**config.mk**
```make
export PLATFORM = ihp-sg13g2
export DESIGN_NAME = regfile_mp
export DESIGN_NICKNAME = d
export VERILOG_FILES = /design/src/rtl/regfile_mp.sv
export SDC_FILE = /design/constraint.sdc
export NUM_CORES = 2
export LEC_CHECK = 0
export ABC_AREA = 1
export ABC_CLOCK_PERIOD_IN_PS = 2650
export BUFFER_PORTS_ARGS = -buffer_cell sg13g2_buf_2
export CAP_MARGIN = 20
export CORE_ASPECT_RATIO = 1.5
export CORE_UTILIZATION = 29
export CTS_CLUSTER_SIZE = 5
export DETAILED_ROUTE_END_ITERATION = 10
export PLACE_DENSITY_LB_ADDON = 0.12
export SYNTH_ARGS = -nofsm -noshare
export SYNTH_HDL_FRONTEND = slang
export SYNTH_SLANG_ARGS = --single-unit
export TNS_END_PERCENT = 5
```
**constraint.sdc**
```tcl
create_clock -name i_clk -period 2.65 [get_ports i_clk]
set_clock_uncertainty 0.05 [all_clocks]
set_input_delay 0.265 -clock i_clk [delete_from_list [all_inputs] [get_ports i_clk]]
set_output_delay 0.265 -clock i_clk [all_outputs]
set_load 0.005 [all_outputs]
```
**src/rtl/regfile_mp.sv**
```systemverilog
// Multi-port register file: NREAD combinational read ports, two prioritised
// write ports, optional write-to-read bypass, optional hard-wired zero entry,
// and a one-entry-per-cycle clear sweep that zeroes the array without a reset.
module regfile_mp #(
  parameter int unsigned DATA_W   = 32,
  parameter int unsigned ADDR_W   = 5,
  parameter int unsigned NREAD    = 2,
  parameter int unsigned ZERO_REG = 1,
  parameter int unsigned BYPASS   = 1
) (
  input  logic                      i_clk,
  input  logic                      i_reset,
  input  logic [NREAD*ADDR_W-1:0]   i_raddr,
  output logic [NREAD*DATA_W-1:0]   o_rdata,
  input  logic                      i_wen0,
  input  logic [ADDR_W-1:0]         i_waddr0,
  input  logic [DATA_W-1:0]         i_wdata0,
  input  logic                      i_wen1,
  input  logic [ADDR_W-1:0]         i_waddr1,
  input  logic [DATA_W-1:0]         i_wdata1,
  input  logic                      i_clr_req,
  output logic                      o_clr_busy,
  output logic                      o_clr_done
);

  localparam int unsigned         DEPTH      = 2 ** ADDR_W;
  localparam logic [ADDR_W-1:0]   CNT_LAST   = ADDR_W'(DEPTH - 1);
  localparam logic [ADDR_W-1:0]   CNT_PENULT = ADDR_W'(DEPTH - 2);

  typedef enum logic {StIdle, StClear} state_e;

  state_e              r_state;
  logic [ADDR_W-1:0]   r_cnt;
  logic                r_busy;
  logic                r_done;
  logic [DATA_W-1:0]   r_mem [DEPTH];

  logic                w_we0;
  logic                w_we1;
  logic [ADDR_W-1:0]   w_ra;
  logic [DATA_W-1:0]   w_rd;

  // Writes aimed at the zero entry are dropped when it is hard-wired.
  assign w_we0 = i_wen0 && !((ZERO_REG != 0) && (i_waddr0 == '0));
  assign w_we1 = i_wen1 && !((ZERO_REG != 0) && (i_waddr1 == '0));

  assign o_clr_busy = r_busy;
  assign o_clr_done = r_done;

  // Array update: sweep clear first, then port 0, then port 1, so the last
  // non-blocking assignment to an entry wins (port 1 > port 0 > sweep).
  always_ff @(posedge i_clk) begin
    if (i_reset) begin
      for (int i = 0; i < int'(DEPTH); i++) begin
        r_mem[i] <= '0;
      end
    end else begin
      if (r_state == StClear) begin
        r_mem[r_cnt] <= '0;
      end
      if (w_we0) begin
        r_mem[i_waddr0] <= i_wdata0;
      end
      if (w_we1) begin
        r_mem[i_waddr1] <= i_wdata1;
      end
    end
  end

  // Clear sweep FSM; busy/done are registered and line up with the sweep cycles.
  always_ff @(posedge i_clk) begin
    if (i_reset) begin
      r_state <= StIdle;
      r_cnt   <= '0;
      r_busy  <= 1'b0;
      r_done  <= 1'b0;
    end else begin
      case (r_state)
        StIdle: begin
          r_done <= 1'b0;
          if (i_clr_req) begin
            r_state <= StClear;
            r_cnt   <= '0;
            r_busy  <= 1'b1;
          end
        end
        StClear: begin
          if (r_cnt == CNT_LAST) begin
            r_state <= StIdle;
            r_cnt   <= '0;
            r_busy  <= 1'b0;
            r_done  <= 1'b0;
          end else begin
            r_cnt  <= r_cnt + 1'b1;
            // Done is high during the cycle in which the last entry is cleared.
            r_done <= (r_cnt == CNT_PENULT);
          end
        end
        default: begin
          r_state <= StIdle;
          r_cnt   <= '0;
          r_busy  <= 1'b0;
          r_done  <= 1'b0;
        end
      endcase
    end
  end

  // Combinational read ports with optional bypass; the zero entry overrides all.
  always_comb begin
    o_rdata = '0;
    w_ra    = '0;
    w_rd    = '0;
    for (int k = 0; k < int'(NREAD); k++) begin
      w_ra = i_raddr[k*ADDR_W +: ADDR_W];
      w_rd = r_mem[w_ra];
      if (BYPASS != 0) begin
        if (i_wen1 && (i_waddr1 == w_ra)) begin
          w_rd = i_wdata1;
        end else if (i_wen0 && (i_waddr0 == w_ra)) begin
          w_rd = i_wdata0;
        end
      end
      if ((ZERO_REG != 0) && (w_ra == '0)) begin
        w_rd = '0;
      end
      o_rdata[k*DATA_W +: DATA_W] = w_rd;
    end
  end

endmodule
```
==> summary.md <==
| Metric | Value |
|---|---|
| Cells traversed along the worst timing path | `buf_2 -> inv_1 -> buf_2 -> buf_1 -> nand3_1 -> buf_4 -> nand3_1 -> nand2_1 -> a21oi_1 -> buf_2` |
| Global-route total usage across every layer | `16.84%` |
| Post-Place Setup Slack | `-0.4140 ns` |
| Remaining global-route overflow | `0` |
| WP data required | `2.34 ns` |
| Placed Instances | `11930` |
| Antenna-violating nets left | `0` |
| Leakage power total | `between 15000 and 20000 nW` |
| Number of nets in the layout | `between 10000 and 15000` |
| Routed WL per cell | `54.48 um` |
| Buf/Inv on CP | `6` |
| Number of port buffers | `154` |
| Hold/Removal Path Class | `input pin to flip-flop` |
| Number of buffers created by CTS | `241` |
| Total power per unit cell area | `304.7 nW/um^2` |
| Final period utilization | `99.10%` |
| Share of post-route cells with drive strength above 1 | `around 11%` |
| Later-pin clock latency in the skew report | `0.44 ns` |
| Placement-stage cell area | `141100 um^2` |
| Cells after Synth | `10090` |
| Die boundary height | `about 850 um` |
| Number of clock sinks | `1000` |
| Worst-case clock buffer depth | `4` |
| Post-synth design cell area | `128800 um^2` |
| Outcome | `finished with violations` |
| Final hold vios | `0` |
| Netlist cell types | `36` |
| Worst stage delay on the critical path | `0.49 ns` |
| Primary FF master, synth | `dfrbpq_1` |
| Clock Root Buffer | `buf_16` |
| Number of rows in the core area | `215` |
| Final HPWL DP | `538600 um` |
| Avg Cell Area, Syn | `12.77 um^2` |
| Relative slew slack | `approximately two thirds` |
| Clock slew seen by the registers of the worst setup and hold paths | `around 0.02 ns` |
| Hold Slack | `between 0.1 and 0.15 ns` |
| Warning count from the yosys run | `1` |
| Setup bufs post-CTS | `0` |
| Total number of vias | `86640` |
| Worst setup margin | `about 0.024 ns` |
| Post-layout minimum cycle time | `2.626 ns` |
| Unrepaired setup endpoints after global routing | `yes` |
| DRC | `0` |
| Global-route wire length before repair | `855600 um` |
| Pin slew with the least headroom to its limit | `0.8407 ns` |
| Routability congestion estimate | `~0.6` |
| Violated checks | `max-fanout violations` |
| Crit end category | `output pin` |
| Final number of max-transition violations | `0` |
| Non-filler instance count after layout | `approximately 12000` |
| First drt pass iteration count | `5` |
| Startpoint types | `input pin` |
| Max-fanout violation count | `1` |
| Data arrival at the endpoint of the critical path | `2.31 ns` |
| Initial detailed-routing violation count | `10380` |
| Design area | `154200 um^2` |
| Most used cell along the critical path | `buf_2` |
| Number of levels in the clock H-tree | `5` |
| Core area | `about 440000 um^2` |
| Family with the most delay on the worst path | `buffers and inverters` |
| Maximum vdd ir drop | `0.01635 V` |
| Final Setup Violations | `0` |
| Number of I/O pins | `155` |
| Worst-path maximum fanout | `8` |
| Synth-to-layout area growth | `19.77%` |
| Flop and latch count out of synthesis | `1000` |
| Horizontal extent of the die | `579.1 um` |
| Category of the most critical setup path | `input pin to output pin` |
| Pin count of the biggest net entering global routing | `9` |
| Initial Util | `29.16%` |
| Fmax | `0.3808 GHz` |
| Total wire length after detailed routing | `667300 um` |
| Vias in the first global route | `77610` |
| Initial antenna violation count | `35` |
| Cell with the largest stage delay on the worst path | `buf_1` |
| Max Cap Viol | `0` |
| TritonCTS clock tree | `built` |
| Portion of the post-synthesis area used by sequential elements | `38.05%` |
| Die Area | `492900 um^2` |
| Vias per std cell | `7.073` |
| N_taps | `0` |
| Power after layout | `46.99 mW` |
==> kinds of logic (layout without fill, tap and decap cells) <==
family / count (synthesis) / after routing / share of synthesized area (%)
AOI/OAI and AO/OA: 3297 / 3297 / 24.12
DFF: 1000 / 1000 / 38.05
and+or+nand+nor: 3847 / 3847 / 23.49
buffers and inverters: 1929 / 3084 / 14.19
muxes: 2 / 2 / 0.02818
other: 1 / 1008 / 0.005637
xor gates and xnor gates: 11 / 11 / 0.1240
==> cell usage after synthesis (48+ instances only) <==
master	count	share of area (%)
nor2_1	514	2.9
buf_1	298	1.7
buf_8	161	2.9
a22oi_1	601	5.1
nand3_1	451	3.2
buf_4	292	3.3
dfrbpq_1	1000	38
a21oi_1	1106	7.8
nor2b_1	48	0.34
inv_1	750	3.2
nor3_1	243	1.7
o21ai_1	1575	11
buf_2	362	2.6
nand2b_1	103	0.73
inv_2	49	0.28
nand2_1	2360	13
nor3_2	50	0.63
==> power breakdown <==
| part | switching, mW | internal [mW] | total (mW) |
|---|---|---|---|
| registers | 0.154 | 20.8 | 21.0 |
| clock network | 6.66 | 14.5 | 21.2 |
| logic | 3.55 | 1.30 | 4.85 |
| total | 10.4 | 36.6 | 47.0 |
==> metal layers <==
layer	part of all wire, %	routed length, um	GRT usage [%]	up-vias
Metal1	-	-	-	37720
Metal2	42	278800	37.16	41990
Metal3	43	289400	26.56	6542
Metal4	14	92290	4.487	386
Metal5	1.0	6815	0.3731	-
==> registers in the layout, indices dropped and copies added, names as in the netlist <==
name,count
r_cnt,5
r_mem,992
o_clr_busy,1
r_state,1
o_clr_done,1
==> placed cells by master, fill, tap and decap left out, types with 3 or more instances in the layout <==
master / count
a21oi_1: 1081
inv_2: 49
xor2_1: 7
nand2_2: 42
a22oi_1: 601
nand2b_1: 103
dlygate4sd3_1: 47
nor2_2: 32
a21oi_2: 33
nor2_1: 512
a21o_1: 3
dfrbpq_1: 1000
nor3_1: 243
inv_1: 749
buf_2: 520
nor2b_1: 48
buf_8: 138
inv_8: 3
xnor2_1: 4
buf_4: 173
nor4_2: 4
nor3_2: 50
tiehi: 1000
nand3_1: 451
antennanp: 8
nand2_1: 2353
buf_16: 270
a221oi_1: 4
o21ai_1: 1575
inv_4: 11
buf_1: 1124
==> timing repair <==
item / CTS / global route
pin swaps: 0 / 6
setup endpoints to repair: 27 / 38
endpoints found under the hold margin: 107 / 0
hold buffers: 47 / 0
resized for setup: 20 / 42
==> final timing paths <==
kind,from,end,slack (ns),cells past startpoint
worst max-delay path,i_raddr[4],o_rdata[26],0.02,10
worst min register to register,r_mem[25][15],r_mem[25][15],0.23,2
worst max register to register,r_cnt[0],r_mem[12][13],0.52,12
worst min-delay path,i_wdata0[12],r_mem[20][12],0.14,3
==> final cells by class <==
cell class | instances | area (um^2)
clock buffers | 265 | 12020
flip-flops and latches | 1000 | 48990
fillers | 30090 | 287400
diodes | 8 | 43.55
tie cells | 1000 | 7258
multi-input cells | 7157 | 61680
inverters | 812 | 4607
repair buffers | 2007 | 19640
==> worst register-to-register path, stage by stage (launching register included) <==
cell and delay, ns:
dfrbpq_1 0.21, inv_2 0.06, nand2_1 0.05, nor3_1 0.04, buf_1 0.16, nor2b_1 0.11, nor3_1 0.10, and2_1 0.26
buf_4 0.25, buf_4 0.19, a21oi_1 0.05, a22oi_1 0.09, dlygate4sd3_1 0.38
==> per-stage QoR <==
step | utilization (%) | TNS, ns
2_1_floorplan | - | 0
3_3_place_gp | 31.96 | -2.887
3_5_place_dp | 31.96 | -3.146
4_1_cts | 34.88 | -0.1187
5_1_grt | 34.93 | -0.2605
6_report | 34.93 | 0
No activity file was read; power rests on OpenSTA's default activity.
